## src/rtl/task_graph_mapper.sv

```systemverilog
// task_graph_mapper: accumulates per-task edge weight from a streamed adjacency matrix, then greedily maps tasks to least-loaded PEs
module task_graph_mapper #(
   parameter int NUM_V  = 4,
   parameter int W      = 32,
   parameter int NUM_PE = 4,
   parameter int ACC_W  = 40,
   parameter int IDX_W  = $clog2(NUM_V),
   parameter int PE_W   = (NUM_PE > 1) ? $clog2(NUM_PE) : 1
) (
   input  logic             clk,
   input  logic             rst,
   input  logic             in_valid,
   output logic             in_ready,
   input  logic [W-1:0]     task_array,
   input  logic [IDX_W-1:0] row,
   input  logic [IDX_W-1:0] col,
   input  logic             app_end,
   output logic             map_valid,
   input  logic             map_ready,
   output logic [IDX_W-1:0] map_task,
   output logic [PE_W-1:0]  map_pe,
   output logic [ACC_W-1:0] map_load,
   output logic             map_root,
   output logic             root_found,
   output logic [IDX_W-1:0] root_id,
   output logic             done
);
   typedef enum logic [1:0] {LOAD, MAP, EMIT, DONE} state_t;
   localparam logic [ACC_W-1:0] ACC_MAX = '1;
   state_t state;
   logic [ACC_W-1:0] tw [NUM_V];
   logic [ACC_W-1:0] pe_load [NUM_PE];
   logic [IDX_W-1:0] k, cur;
   logic [PE_W-1:0] min_pe;
   logic [ACC_W-1:0] min_load, in_acc, map_acc;
   logic [ACC_W:0] in_sum, map_sum;
   logic hit;

   assign in_ready = state == LOAD;

   // an entry counts only as a real off-diagonal edge between existing tasks; row weight saturates
   always_comb begin
      hit = in_valid && task_array != '0 && row != col && 32'(row) < NUM_V && 32'(col) < NUM_V;
      in_sum = {1'b0, tw[row]} + (ACC_W+1)'(task_array);
      in_acc = in_sum[ACC_W] ? ACC_MAX : in_sum[ACC_W-1:0];
   end

   // root goes first, the rest ascend around it; least-loaded PE wins with ties to the lowest index
   always_comb begin
      cur = !root_found ? k : (k == '0) ? root_id : (k - 1'b1 < root_id) ? k - 1'b1 : k;
      min_pe = '0;
      min_load = pe_load[0];
      for (int p = 1; p < NUM_PE; p++)
         if (pe_load[p] < min_load) begin
            min_pe = PE_W'(p);
            min_load = pe_load[p];
         end
      map_sum = {1'b0, min_load} + {1'b0, tw[cur]};
      map_acc = map_sum[ACC_W] ? ACC_MAX : map_sum[ACC_W-1:0];
   end

   // ingest, compute one assignment, hold it until accepted, then pulse done and clear for the next app
   always_ff @(posedge clk) begin
      if (rst) begin
         state <= LOAD;
         for (int i = 0; i < NUM_V; i++) tw[i] <= '0;
         for (int i = 0; i < NUM_PE; i++) pe_load[i] <= '0;
         k <= '0;
         map_valid <= 1'b0;
         done <= 1'b0;
         root_found <= 1'b0;
         root_id <= '0;
         map_task <= '0;
         map_pe <= '0;
         map_load <= '0;
         map_root <= 1'b0;
      end else begin
         done <= 1'b0;
         case (state)
            LOAD: begin
               if (hit) begin
                  tw[row] <= in_acc;
                  if (!root_found) begin
                     root_found <= 1'b1;
                     root_id <= row;
                  end
               end
               if (app_end) begin
                  state <= MAP;
                  k <= '0;
               end
            end
            MAP: begin
               map_task <= cur;
               map_pe <= min_pe;
               map_load <= map_acc;
               map_root <= root_found && cur == root_id;
               map_valid <= 1'b1;
               state <= EMIT;
            end
            EMIT: begin
               if (map_ready) begin
                  pe_load[map_pe] <= map_load;
                  map_valid <= 1'b0;
                  k <= k + 1'b1;
                  done <= k == IDX_W'(NUM_V - 1);
                  state <= (k == IDX_W'(NUM_V - 1)) ? DONE : MAP;
               end
            end
            DONE: begin
               for (int i = 0; i < NUM_V; i++) tw[i] <= '0;
               for (int i = 0; i < NUM_PE; i++) pe_load[i] <= '0;
               root_found <= 1'b0;
               root_id <= '0;
               state <= LOAD;
            end
         endcase
      end
   end
endmodule
```

## config.mk

```make
export PLATFORM = asap7
export DESIGN_NAME = task_graph_mapper
export DESIGN_NICKNAME = d
export VERILOG_FILES = /design/src/rtl/task_graph_mapper.sv
export SDC_FILE = /design/constraint.sdc
export NUM_CORES = 1
export LEC_CHECK = 0
export BUFFER_PORTS_ARGS = -buffer_cell BUFx4_ASAP7_75t_R
export CORE_ASPECT_RATIO = 1.4
export CORE_MARGIN = 0.75
export CORE_UTILIZATION = 63
export CORNER = BC
export CTS_BUF_LIST = BUFx4_ASAP7_75t_R
export DETAILED_ROUTE_END_ITERATION = 7
export PLACE_DENSITY_LB_ADDON = 0.1
export SYNTH_ARGS = -nofsm -noshare
export SYNTH_HDL_FRONTEND = slang
export SYNTH_SLANG_ARGS = --single-unit
```

## constraint.sdc

```tcl
# times in ps, capacitances in fF
create_clock -name clk -period 1393 [get_ports clk]
set_input_delay 139.3 -clock clk [delete_from_list [all_inputs] [get_ports clk]]
set_output_delay 139.3 -clock clk [all_outputs]
set_load 0.5 [all_outputs]
```

---- Word level (Yosys, flattened, before mapping) ----
Memory sizes are Yosys's and may differ from the RTL's.
Cells that the tools add are included.
word-level totals
  memory bits (read-only) ................. 0
  memory bits (writable) .................. 320
  memories kept ........................... 2
  logic and storage cells ................. 109
  output and inout bits ................... 51
  bits in latches ......................... 0
  register bits ........................... 54
cells by class
  add/sub/neg operators ................... 4
  shift-type cells ........................ 0
  bitwise gates (word level) .............. 10
  divide/modulo/power cells ............... 0
  magnitude comparators ................... 4
  mux-type cells .......................... 52
  multiply operators ...................... 0
  reductions and logical operators ........ 17
  equality and inequality tests ........... 10
memory list
  memory   words  bits a word  read ports  clocked after memory_dff  wr ports  line  source
  pe_load  4      40           4           0                         4         32    logic [ACC_W-1:0] pe_load [NUM_PE];
  tw       4      40           2           0                         4         31    logic [ACC_W-1:0] tw [NUM_V];
operator list
  operator                                               number
  2-to-1 mux 40 bit                                      15
  < comparator 40 bit                                    3
  OR reduction 40 bit                                    2
  adder 40 x 32 -> 41 bit                                1
  adder 40 x 40 -> 41 bit                                1
  nonzero test 32 bit                                    1
  2-to-1 mux 2 bit                                       14
  2-to-1 mux 1 bit                                       18
  bitwise OR 1 bit                                       8
  case mux 2 bit (2 select lines)                        2
  case mux 2 bit (4 select lines)                        1
  == test 2 bit, second input constant                   3
  AND reduction 2 bit                                    3
  AND reduction 3 bit                                    2
  nonzero test 2 bit                                     3
  logical NOT 2 bit                                      2
  inequality test 2 x 1 -> 1 bit, second input constant  2
  inequality test 2 bit, second input constant           2
  case mux 1 bit (2 select lines)                        2
  logical AND 1 bit                                      3
  OR reduction 3 bit                                     1
  adder 2 x 1 -> 2 bit, second input constant            1
  == test 2 x 1 -> 1 bit, second input constant          1
  == test 2 bit                                          1
  4 further kinds                                        5

---- Depth between registers and ports, before layout ----
Gate-level depths: netlist of run 1.
  depth in word-level cells ............... 9
  depth in mapped cells ................... 44

---- Worst setup path after synthesis of run 1 ----
Ideal clock, no wire load.
  path kind ............................... input-to-reg
  start ................................... input port row[1]
  end ..................................... memory tw[0][2]
  path slack .............................. 267.8 ps
  data arrival time ....................... 1114.0 ps
  data required time ...................... 1381.8 ps
  cell stages on the path ................. 44
  setup time .............................. 11.2 ps
  path through ............................ BUFx2 BUFx2 BUFx2 BUFx2 BUFx2 BUFx2 BUFx2 BUFx2 BUFx2 BUFx2 BUFx2 NAND2x1 OA211x2 OA21x2 FAx1 INVx1 OA33x2 AO221x1 (+8 left out) AO31x2 OA211x2 MAJx2 MAJx2 MAJx2 MAJx2 MAJx2 AO21x1 MAJx2 MAJx2 MAJx2 OR2x2 AO21x1 BUFx2 AND2x2 BUFx2 NOR2x1 OAI21x1
RTL lines
  what             line  source
  start, declared  15    input logic [IDX_W-1:0] row,
  end, declared    31

==> summary.md, run 1 <==
| Metric | Value |
|---|---|
| Area of placed instances | 415.0 sq um |
| Synth top cells by count | AO21x1, DFFHQNx1, INVx1 |
| M3 wire len | 5.564 mm |
| Crit-path slowest cell | NAND2x1 |
| Dpl hpwl | 7.632 mm |
| Tot GR Track Use | 16.85% |
| CTS resizes | 0 |
| Pre-CTS WS | 190.4 ps |
| Area growth, synth to finish | 2.504% |
| Vias in the first global route | 29.46k |
| CTS tree | built |
| WL M4 | 1.180 mm |
| Stages on worst setup path | 33 |
| Design Power | 1.598 mW |
| DRC | 0 |
| Final Setup Violations | 0 |
| Synth Register Bits | 374 |
| Worst EP arrival | 1302 ps |
| Ys flop type | DFFHQNx1 |
| Worst Hold Class | reg -> reg |
| Fin crit share | 88.54% |
| Cells after Synth | 3,445 |
| DR vias/cell | 8.907 |
| Wire length on M2 | 3.364 mm |
| Number of DRC markers in iteration 0 | 831 |
| Drt wl/cell | 2.883 um |
| Setup bufs post-CTS | 0 |
| Combinational share of power | 52.7% |
| Total CTS buffers | 66 |
| Fillers | 3,607 |
| Clock power share | 19.5% |
| Clock Latency Late Sink | 80 ps |
| Psw | 638.5 uW |
| R2r startpoint | pe_load[0][37]$_SDFFCE_PN0P_ |
| Overall routed net length | 10.58 mm |
| Setup tns final | 0 ps |
| Final worst path period need | 1233 ps |
| First-pass GRT wire length | 15.79 mm |
| Crit path largest cell delay | 71 ps |
| Max Slew Vio Count | 0 |
| Routing usage on M4 | 2.816% |
| Worst-margin pin slew | 312.4 ps |
| Core ar. | 654.8 sq um |
| Switching share of power | 39.96% |
| DR vias | 32.68k |
| Fmax achieved | 0.8108 GHz |
| Gr busiest metal | M3 |
| Nets | 3,451 |
| ANT nets after route | 0 |
| Max clock buf depth | 3 |
| Grt ovf | 0 |
| 1st-pass router iterations | 4 |
| Most common cell in the netlist | AO21x1 |
| Status | finished clean |
| R2R cell count | 33 |
| Area fraction in compound gates after synthesis | 31.99% |
| Die X | 23.18 um |
| Die area | 738.5 sq um |
| Hold Crit Start | map_load[6]$_SDFFE_PP0P_ |
| Int Pwr | 958.9 uW |
| Worst-path clk slew | 14 ps |
| Max-capacitance violation count | 0 |
| Buffers and inverters on the worst path | 0 |
| Leakage | 306.5 nW |
| Hold depth | 1 |
| Syn nets | 3,489 |
| Delay-heaviest family, CP | compound AO/OA/AOI/OAI gates |
| Ant diodes | 0 |
| Worst Setup SP | pe_load[0][37]$_SDFFCE_PN0P_ |
| CTS root buffer | BUFx4 |
| # hold bufs at CTS | 0 |
| Worst EP required | 1462 ps |
| Final Wtd Congestion | 0.6555 |
| Num Clock Sinks | 374 |
| IR drop worst, VDD | 2086 uV |
| Synth area leader | DFFHQNx1 |
| Final Hold Vio Count | 0 |
| Sequential cell area fraction in the yosys report | 26.30% |
| Power Density | 3759 nW/um^2 |
| Starting Density | 63.32% |
| Kind of critical path | reg -> reg |
| # port buffers | 91 |
| Fin util | 64.91% |
| M2 Usage GRT | 35.31% |
| H-tree levels | 3 |
| M3 usage | 37.72% |
| Xor/xnor share of the synthesized area | 6.790% |
| Synth top area cells | DFFHQNx1, AO21x1, OAI21x1, OR3x1, XNOR2x2 |
| Post-synthesis cell area | 414.7 sq um |
| Largest net degree at the start of global routing | 143 |
| Ratio of cells with drive above 1 in the final layout | 31.35% |
| Async SR Flop Fraction | 0% |
| Setup WS post-layout | 159.7 ps |
| Setup Skew | 5.585 ps |
| RSZ-0062 raised after global routing | false |
| Height of the chip | 31.86 um |
| Simple-Gate Fraction of Synth Area | 24.87% |
| Cell area after layout | 425.0 sq um |
| Worst setup SP type | register |
| Relative slew slack | 2.387% |
| Worst setup EP type | register |
| Synth warn | 1 |
| Row cnt | 112 |
| Seq pwr share | 27.8% |
| Worst-path maximum fanout | 37 |
| Top Ports | 92 |
| Syn Area/Cell | 0.1204 sq um |
| Yosys top cell area share | 26.30% |
| Largest family of logic cells by synthesized area | compound AO/OA/AOI/OAI gates |
| Netlist cell types | 55 |
| Adder-Cell Fraction of Synth Area | 2.363% |
==> layout make-up <==
type / count / area [sq um] / area share [%]
multi-input combinational: 2533 / 273.8 / 64.42
inverter: 311 / 13.60 / 3.200
tap: 224 / 6.532 / 1.537
timing repair buffer: 121 / 11.97 / 2.816
clock buffer: 89 / 9.083 / 2.137
clock inverter: 17 / 0.9914 / 0.2333
sequential: 374 / 109.1 / 25.66
==> routing by layer <==
metal	vias to the layer above	part of all wire, %
M7	-	0.20
M6	6	0.019
M5	8	4.2
M4	275	11
M3	2452	53
M2	17830	32
M1	12110	-
==> cells by family (layout without fill, tap and decap cells) <==
kind of cell             count (synthesis)  after routing
buffers and inverters                  538            538
adder cells (fa/ha/maj)                 73             73
AO/OA/AOI/OAI                         1153           1153
AND/OR/NAND/NOR                       1132           1132
flip-flops                             374            374
XOR/XNOR                               175            175
==> worst register-to-register path: cells and delay by family (launching register included) <==
family | cells | stage delay [ps]
adders and majority gates | 1 | 50
and+or+nand+nor | 13 | 511
AOI/OAI and AO/OA | 17 | 562
xor gates and xnor gates | 2 | 50
DFF | 1 | 50
==> power groups by stage <==
stage	sequential, mW	clock (mW)	combinational [mW]
floorplan	0.453	0	0.755
global placement	0.457	0	0.822
detailed placement	0.457	0	0.827
CTS	0.444	0.310	0.831
global route	0.445	0.325	0.867
finish	0.444	0.311	0.842
==> cells in the final DEF (no fill, tap or decap), types with 6 or more instances in the layout <==
cell / instances
NOR2x1: 78
AO33x2: 7
BUFx4: 180
BUFx3: 29
AO211x2: 16
AO22x1: 20
NOR3x1: 7
AND3x1: 191
OR3x2: 17
NAND2x1: 206
AO32x1: 18
OR2x2: 77
OAI22x1: 12
OA22x2: 14
OR4x1: 11
MAJx2: 70
AOI221x1: 42
AOI22x1: 9
XNOR2x2: 123
AO21x1: 398
OA211x2: 157
AND5x1: 7
NAND3x1: 18
AO31x2: 7
AND2x2: 187
OA21x2: 99
XOR2x2: 46
OAI21x1: 224
XNOR2x1: 6
OR3x1: 272
AOI21x1: 66
AOI211x1: 19
DFFHQNx1: 374
INVx2: 17
OA31x2: 12
AO221x1: 24
AND4x1: 37
INVx1: 311
OR5x1: 12
==> metrics by stage <==
step,std cells,hold WS [ps]
2_1_floorplan,3445,34.02
3_3_place_gp,3563,39.37
3_5_place_dp,3563,38.36
4_1_cts,3669,37.13
5_1_grt,3669,38.57
6_report,3669,37.57
==> sequential cells by signal, summed over array words and instances, names as in the netlist <==
signal,cells
done,1
map_root,1
k,2
map_load,40
map_pe,2
tw,160
root_found,1
state,2
map_valid,1
pe_load,160
root_id,2
map_task,2
==> path summary, 6_finish.rpt <==
check                                                   end  slack (ps)
worst max-delay path              map_load[13]$_SDFFE_PP0P_         160
worst min-delay path            pe_load[0][6]$_SDFFCE_PN0P_          38
worst min register to register  pe_load[0][6]$_SDFFCE_PN0P_          38
worst max register to register    map_load[13]$_SDFFE_PP0P_         160
Power figures use the tool's default switching activity.
==> run 2: changes to the inputs <==
Clock period 1393 ps to 1310 ps, I/O delays scaled along.
==> run 2 against run 1 <==
  * Sequential share of layout area hardly changed
  * First-iteration DRC count is 3.1% higher
  * Maximum frequency hardly changed
  * Total power is 5.6% higher
  * Clock power is 3% higher
  * Register-to-register slack worse by 84 ps
  * Worst setup slack worse by 84 ps
  * Highest routed layer unchanged
  * Clock skew is 0.70 ps higher
  * Critical endpoint is now map_load[14]$_SDFFE_PP0P_
==> summary.md, run 2 (synthesis results as in run 1) <==
| Metric | Value |
|---|---|
| Status | finished clean |
| Worst Hold Class | reg -> reg |
| Number of DRC markers in iteration 0 | 857 |
| Crit path largest cell delay | 77 ps |
| Row cnt | 112 |
| Final Wtd Congestion | 0.6861 |
| Setup bufs post-CTS | 0 |
| Worst setup SP type | register |
| WHS | 38.53 ps |
| Worst setup EP type | register |
| IR drop worst, VDD | 2045 uV |
| Crit-path slowest cell | AO21x2 |
| # hold bufs at CTS | 0 |
| DR vias | 32.56k |
| Vias in the first global route | 29.55k |
| Starting Density | 63.32% |
| Fillers | 3,578 |
| Drt wl/cell | 2.848 um |
| Final worst path period need | 1234 ps |
| Commonest non-fill, non-tap cell in the layout | AO21x1 |
| Pre-CTS WS | 109.1 ps |
| Final Hold Vio Count | 0 |
| Worst-margin pin slew | 300.5 ps |
| Setup Skew | 6.287 ps |
| Fmax achieved | 0.8103 GHz |
| Ratio of cells with drive above 1 in the final layout | 31.37% |
| Top Ports | 92 |
| DRC | 0 |
| Grt ovf | 0 |
| Int Pwr | 1.008 mW |
| RSZ-0062 raised after global routing | false |
| Max clock buf depth | 3 |
| Relative slew slack | 6.096% |
| Buffers and inverters on the worst path | 2 |
| Clock Latency Late Sink | 80 ps |
| # port buffers | 91 |
| Overall routed net length | 10.45 mm |
| H-tree levels | 3 |
| Kind of critical path | reg -> reg |
| Switching share of power | 40.25% |
| CTS resizes | 0 |
| Combinational share of power | 53.0% |
| ANT nets after route | 0 |
| Worst-path clk slew | 15 ps |
| Final Setup Violations | 0 |
| Area growth, synth to finish | 2.546% |
| Core ar. | 654.8 sq um |
| Crit-path most repeated cell | AND4x1 |
| 1st-pass router iterations | 5 |
| DR vias/cell | 8.872 |
| Dpl hpwl | 7.591 mm |
| Power Density | 3967 nW/um^2 |
| Die X | 23.18 um |
| Fin crit share | 94.21% |
| Worst EP required | 1378 ps |
| Clock power share | 19.0% |
| Seq pwr share | 28.0% |
| Delay-heaviest family, CP | compound AO/OA/AOI/OAI gates |
| Most frequent cells in the layout | AO21x1, DFFHQNx1, INVx1 |
| Largest net degree at the start of global routing | 147 |
| Ant diodes | 0 |
| Die area | 738.5 sq um |
| Tot GR Track Use | 16.67% |
| Nets | 3,455 |
| Setup WS post-layout | 75.90 ps |
| Top Registers | pe_load x160, tw x160, map_load x40 |
| Num Clock Sinks | 374 |
| Height of the chip | 31.86 um |
| Max-capacitance violation count | 0 |
| Worst-path maximum fanout | 55 |
| Max Slew Vio Count | 0 |
| CTS root buffer | BUFx4 |
| Total CTS buffers | 66 |
| First-pass GRT wire length | 15.69 mm |
| Design Power | 1.687 mW |
| CTS tree | built |
| Leakage | 306.8 nW |
| Psw | 679.0 uW |
| Setup tns final | 0 ps |
| Worst EP arrival | 1302 ps |
-- run 2: power by group through the flow --
stage | combinational [mW] | sequential (mW) | clock, mW
3_3_place_gp | 0.873 | 0.486 | 0
2_1_floorplan | 0.803 | 0.482 | 0
5_1_grt | 0.922 | 0.473 | 0.334
3_5_place_dp | 0.880 | 0.486 | 0
4_1_cts | 0.883 | 0.472 | 0.319
6_report | 0.894 | 0.473 | 0.320
-- run 2: through the flow --
stage | cell area [sq um] | cells | utilization [%]
after global placement | 415.3 | 3566 | 63.42
after detailed placement | 415.3 | 3566 | 63.42
after CTS | 424.9 | 3669 | 64.89
final | 425.2 | 3670 | 64.94
after global routing | 425.2 | 3670 | 64.94
after floorplan | 414.7 | 3445 | -
-- run 2: final timing paths --
kind                                              startpoint                           to  slack (ps)  cells past startpoint
worst max-delay path            pe_load[0][37]$_SDFFCE_PN0P_    map_load[14]$_SDFFE_PP0P_          76                     34
worst min-delay path                map_load[6]$_SDFFE_PP0P_  pe_load[0][6]$_SDFFCE_PN0P_          39                      1
worst max register to register  pe_load[0][37]$_SDFFCE_PN0P_    map_load[14]$_SDFFE_PP0P_          76                     34
worst min register to register      map_load[6]$_SDFFE_PP0P_  pe_load[0][6]$_SDFFCE_PN0P_          39                      1
-- run 2: per-layer routing --
| layer | global-route usage, % | routed length [um] | up-vias |
|---|---|---|---|
| M7 | 0.5313 | 39 | - |
| M6 | 0.05163 | 8 | 6 |
| M5 | 4.630 | 378 | 8 |
| M4 | 3.100 | 1117 | 302 |
| M3 | 37.49 | 5543 | 2379 |
| M2 | 34.70 | 3366 | 17750 |
| M1 | - | - | 12110 |
-- run 2: cell type report --
class	instances	area, sq um	share of cell area (%)
Inverter	311	13.60	3.199
Clock buffer	82	8.369	1.968
Sequential cell	374	109.1	25.65
Clock inverter	21	1.239	0.2915
Multi-Input combinational cell	2533	273.8	64.39
Tap cell	224	6.532	1.536
Timing Repair Buffer	125	12.61	2.966
==> run 3: changes to the inputs <==
Settings changed: CTS_BUF_LIST BUFx4_ASAP7_75t_R to default.
==> run 3 against run 2 <==
  * The flow now finishes with violations (max-slew violations)
  * Global-route usage fell by 0.28 points
  * Count of clock-buffer cells in the layout down 51
  * Combinational power barely moved
  * Sequential share of layout area is 0.061 points higher
  * Wire length fell by 0.77%
  * Worst setup slack worse by 3.9 ps
  * Sequential power is essentially flat
  * Cell count shrank 1.9%
  * Non-clock buffer count is the same
  * Total power rose by 1.1%
  * Die area is the same
==> summary.md, run 3 (synthesis results as in run 1) <==
| Metric | Value |
|---|---|
| Relative slew slack | -2.458% |
| Most frequent cells in the layout | AO21x1, DFFHQNx1, INVx1 |
| Kind of critical path | reg -> reg |
| Worst-path maximum fanout | 55 |
| Final worst path period need | 1238 ps |
| First-pass GRT wire length | 15.55 mm |
| Crit-path slowest cell | AO21x2 |
| CTS root buffer | BUFx8 |
| Final Setup Violations | 0 |
| R2R Setup Slk | 72 ps |
| Ant diodes | 0 |
| Worst Setup SP | pe_load[0][37]$_SDFFCE_PN0P_ |
| Dpl hpwl | 7.591 mm |
| Status | complete, but fails checks |
| CTS resizes | 0 |
| Setup tns final | 0 ps |
| Setup Skew | 10.46 ps |
| Final Hold Vio Count | 0 |
| Design Power | 1.705 mW |
| Cell area after layout | 424.2 sq um |
| Fmax achieved | 0.8078 GHz |
| DR vias | 32.38k |
| Overall routed net length | 10.37 mm |
| Starting Density | 63.32% |
| RSZ-0062 raised after global routing | false |
| Core ar. | 654.8 sq um |
| Vias in the first global route | 29.07k |
| Clock Latency Late Sink | 76 ps |
| Max clock buf depth | 3 |
| Stages on worst setup path | 34 |
| Die X | 23.18 um |
| Area of placed instances | 415.3 sq um |
| Worst EP arrival | 1299 ps |
| Drt wl/cell | 2.880 um |
| Tot GR Track Use | 16.39% |
| Worst setup path end | map_load[14]$_SDFFE_PP0P_ |
| ANT nets after route | 0 |
| CTS tree | built |
| Die area | 738.5 sq um |
| Delay-heaviest family, CP | compound AO/OA/AOI/OAI gates |
| 1st-pass router iterations | 4 |
| Top Ports | 92 |
| Power Density | 4019 nW/um^2 |
| IR drop worst, VDD | 2685 uV |
| R2r startpoint | pe_load[0][37]$_SDFFCE_PN0P_ |
| Fin crit share | 94.50% |
| DR vias/cell | 8.989 |
| Max Slew Vio Count | 22 |
| Worst-margin pin slew | 327.9 ps |
| Area growth, synth to finish | 2.303% |
| Worst EP required | 1371 ps |
| # hold bufs at CTS | 0 |
| Grt ovf | 0 |
| Crit-path most repeated cell | AND4x1 |
| Nets | 3,409 |
| Commonest non-fill, non-tap cell in the layout | AO21x1 |
| Final Wtd Congestion | 0.6861 |
| Crit path largest cell delay | 76 ps |
| FF-to-FF End | map_load[14]$_SDFFE_PP0P_ |
| Height of the chip | 31.86 um |
| Leakage | 308.2 nW |
| Worst-path clk slew | 25 ps |
| Ratio of cells with drive above 1 in the final layout | 29.99% |
| Buffers and inverters on the worst path | 2 |
| Num Clock Sinks | 374 |
| Row cnt | 112 |
| Worst setup SP type | register |
| DRC | 0 |
| Total CTS buffers | 20 |
| # port buffers | 91 |
| Top Registers | pe_load x160, tw x160, map_load x40 |
| Largest net degree at the start of global routing | 147 |
| Number of DRC markers in iteration 0 | 848 |
| R2R cell count | 34 |
| Worst setup EP type | register |
| H-tree levels | 1 |
| Worst Hold Class | reg -> reg |
| Max-capacitance violation count | 0 |
| Failing checks | max-slew violations |
| Setup bufs post-CTS | 0 |
==> run 3: cell count changes in the layout (fill, tap and decap cells not counted), moves of 3 or more <==
cell,before,now
BUFx12,0,4
BUFx16f,1,19
BUFx4,173,91
BUFx4f,0,4
BUFx8,0,3
INVx2,20,0
==> run 3: how the worst min path moves through the flow <==
| stage | end | startpoint | cells past startpoint | slack (ps) |
|---|---|---|---|---|
| after detailed placement | pe_load[0][2]$_SDFFCE_PN0P_ | map_load[2]$_SDFFE_PP0P_ | 1 | 39 |
| final | pe_load[0][2]$_SDFFCE_PN0P_ | map_load[2]$_SDFFE_PP0P_ | 1 | 33 |
| after global placement | pe_load[0][2]$_SDFFCE_PN0P_ | map_load[2]$_SDFFE_PP0P_ | 1 | 39 |
| after floorplan | pe_load[0][6]$_SDFFCE_PN0P_ | map_load[6]$_SDFFE_PP0P_ | 1 | 34 |
| after global routing | pe_load[0][2]$_SDFFCE_PN0P_ | map_load[2]$_SDFFE_PP0P_ | 1 | 39 |
| after CTS | pe_load[0][2]$_SDFFCE_PN0P_ | map_load[2]$_SDFFE_PP0P_ | 1 | 34 |
==> run 3: area by class of cell <==
type                    instances  area [sq um]
multi-input cells            2533         273.8
inverters                     311         13.60
repair buffers                125         12.61
well taps                     224         6.532
flip-flops and latches        374         109.1
fillers                      3523         230.6
clock buffers                  31         8.209
clock inverters                 4        0.3937
==> run 3: power by group <==
| group | switching (mW) | internal (mW) |
|---|---|---|
| Sequential | 0.0185 | 0.453 |
| Combinational | 0.495 | 0.401 |
| Clock | 0.160 | 0.177 |
==> run 3: metrics by stage <==
step	instances	hold slack (ps)	setup WS [ps]	utilization, %
global placement	3566	38.83	127.6	63.42
detailed placement	3566	39.33	109.1	63.42
global route	3602	38.55	49.85	64.78
floorplan	3445	34.02	193.1	-
CTS	3601	33.77	102.7	64.73
finish	3602	33.22	72.01	64.78
==> run 3: worst register-to-register path, delay by kind of cell, from the launching register on <==
kind	cells	stage delay, ps
AOI/OAI and AO/OA	16	539
adders and majority gates	1	51
DFF	1	53
and+or+nand+nor	12	408
buffers and inverters	2	100
xor gates and xnor gates	3	75
==> run 3: metal layers <==
metal | wire, um | global-route usage (%) | share of wire, % | vias to the layer above
M1 | - | - | - | 12000
M2 | 3398 | 34.90 | 33 | 17810
M3 | 5569 | 37.47 | 54 | 2315
M4 | 1027 | 2.184 | 9.9 | 253
M5 | 378 | 4.176 | 3.6 | 0
M6 | 0 | 0 | 0 | 0
M7 | 0 | 0 | 0 | -
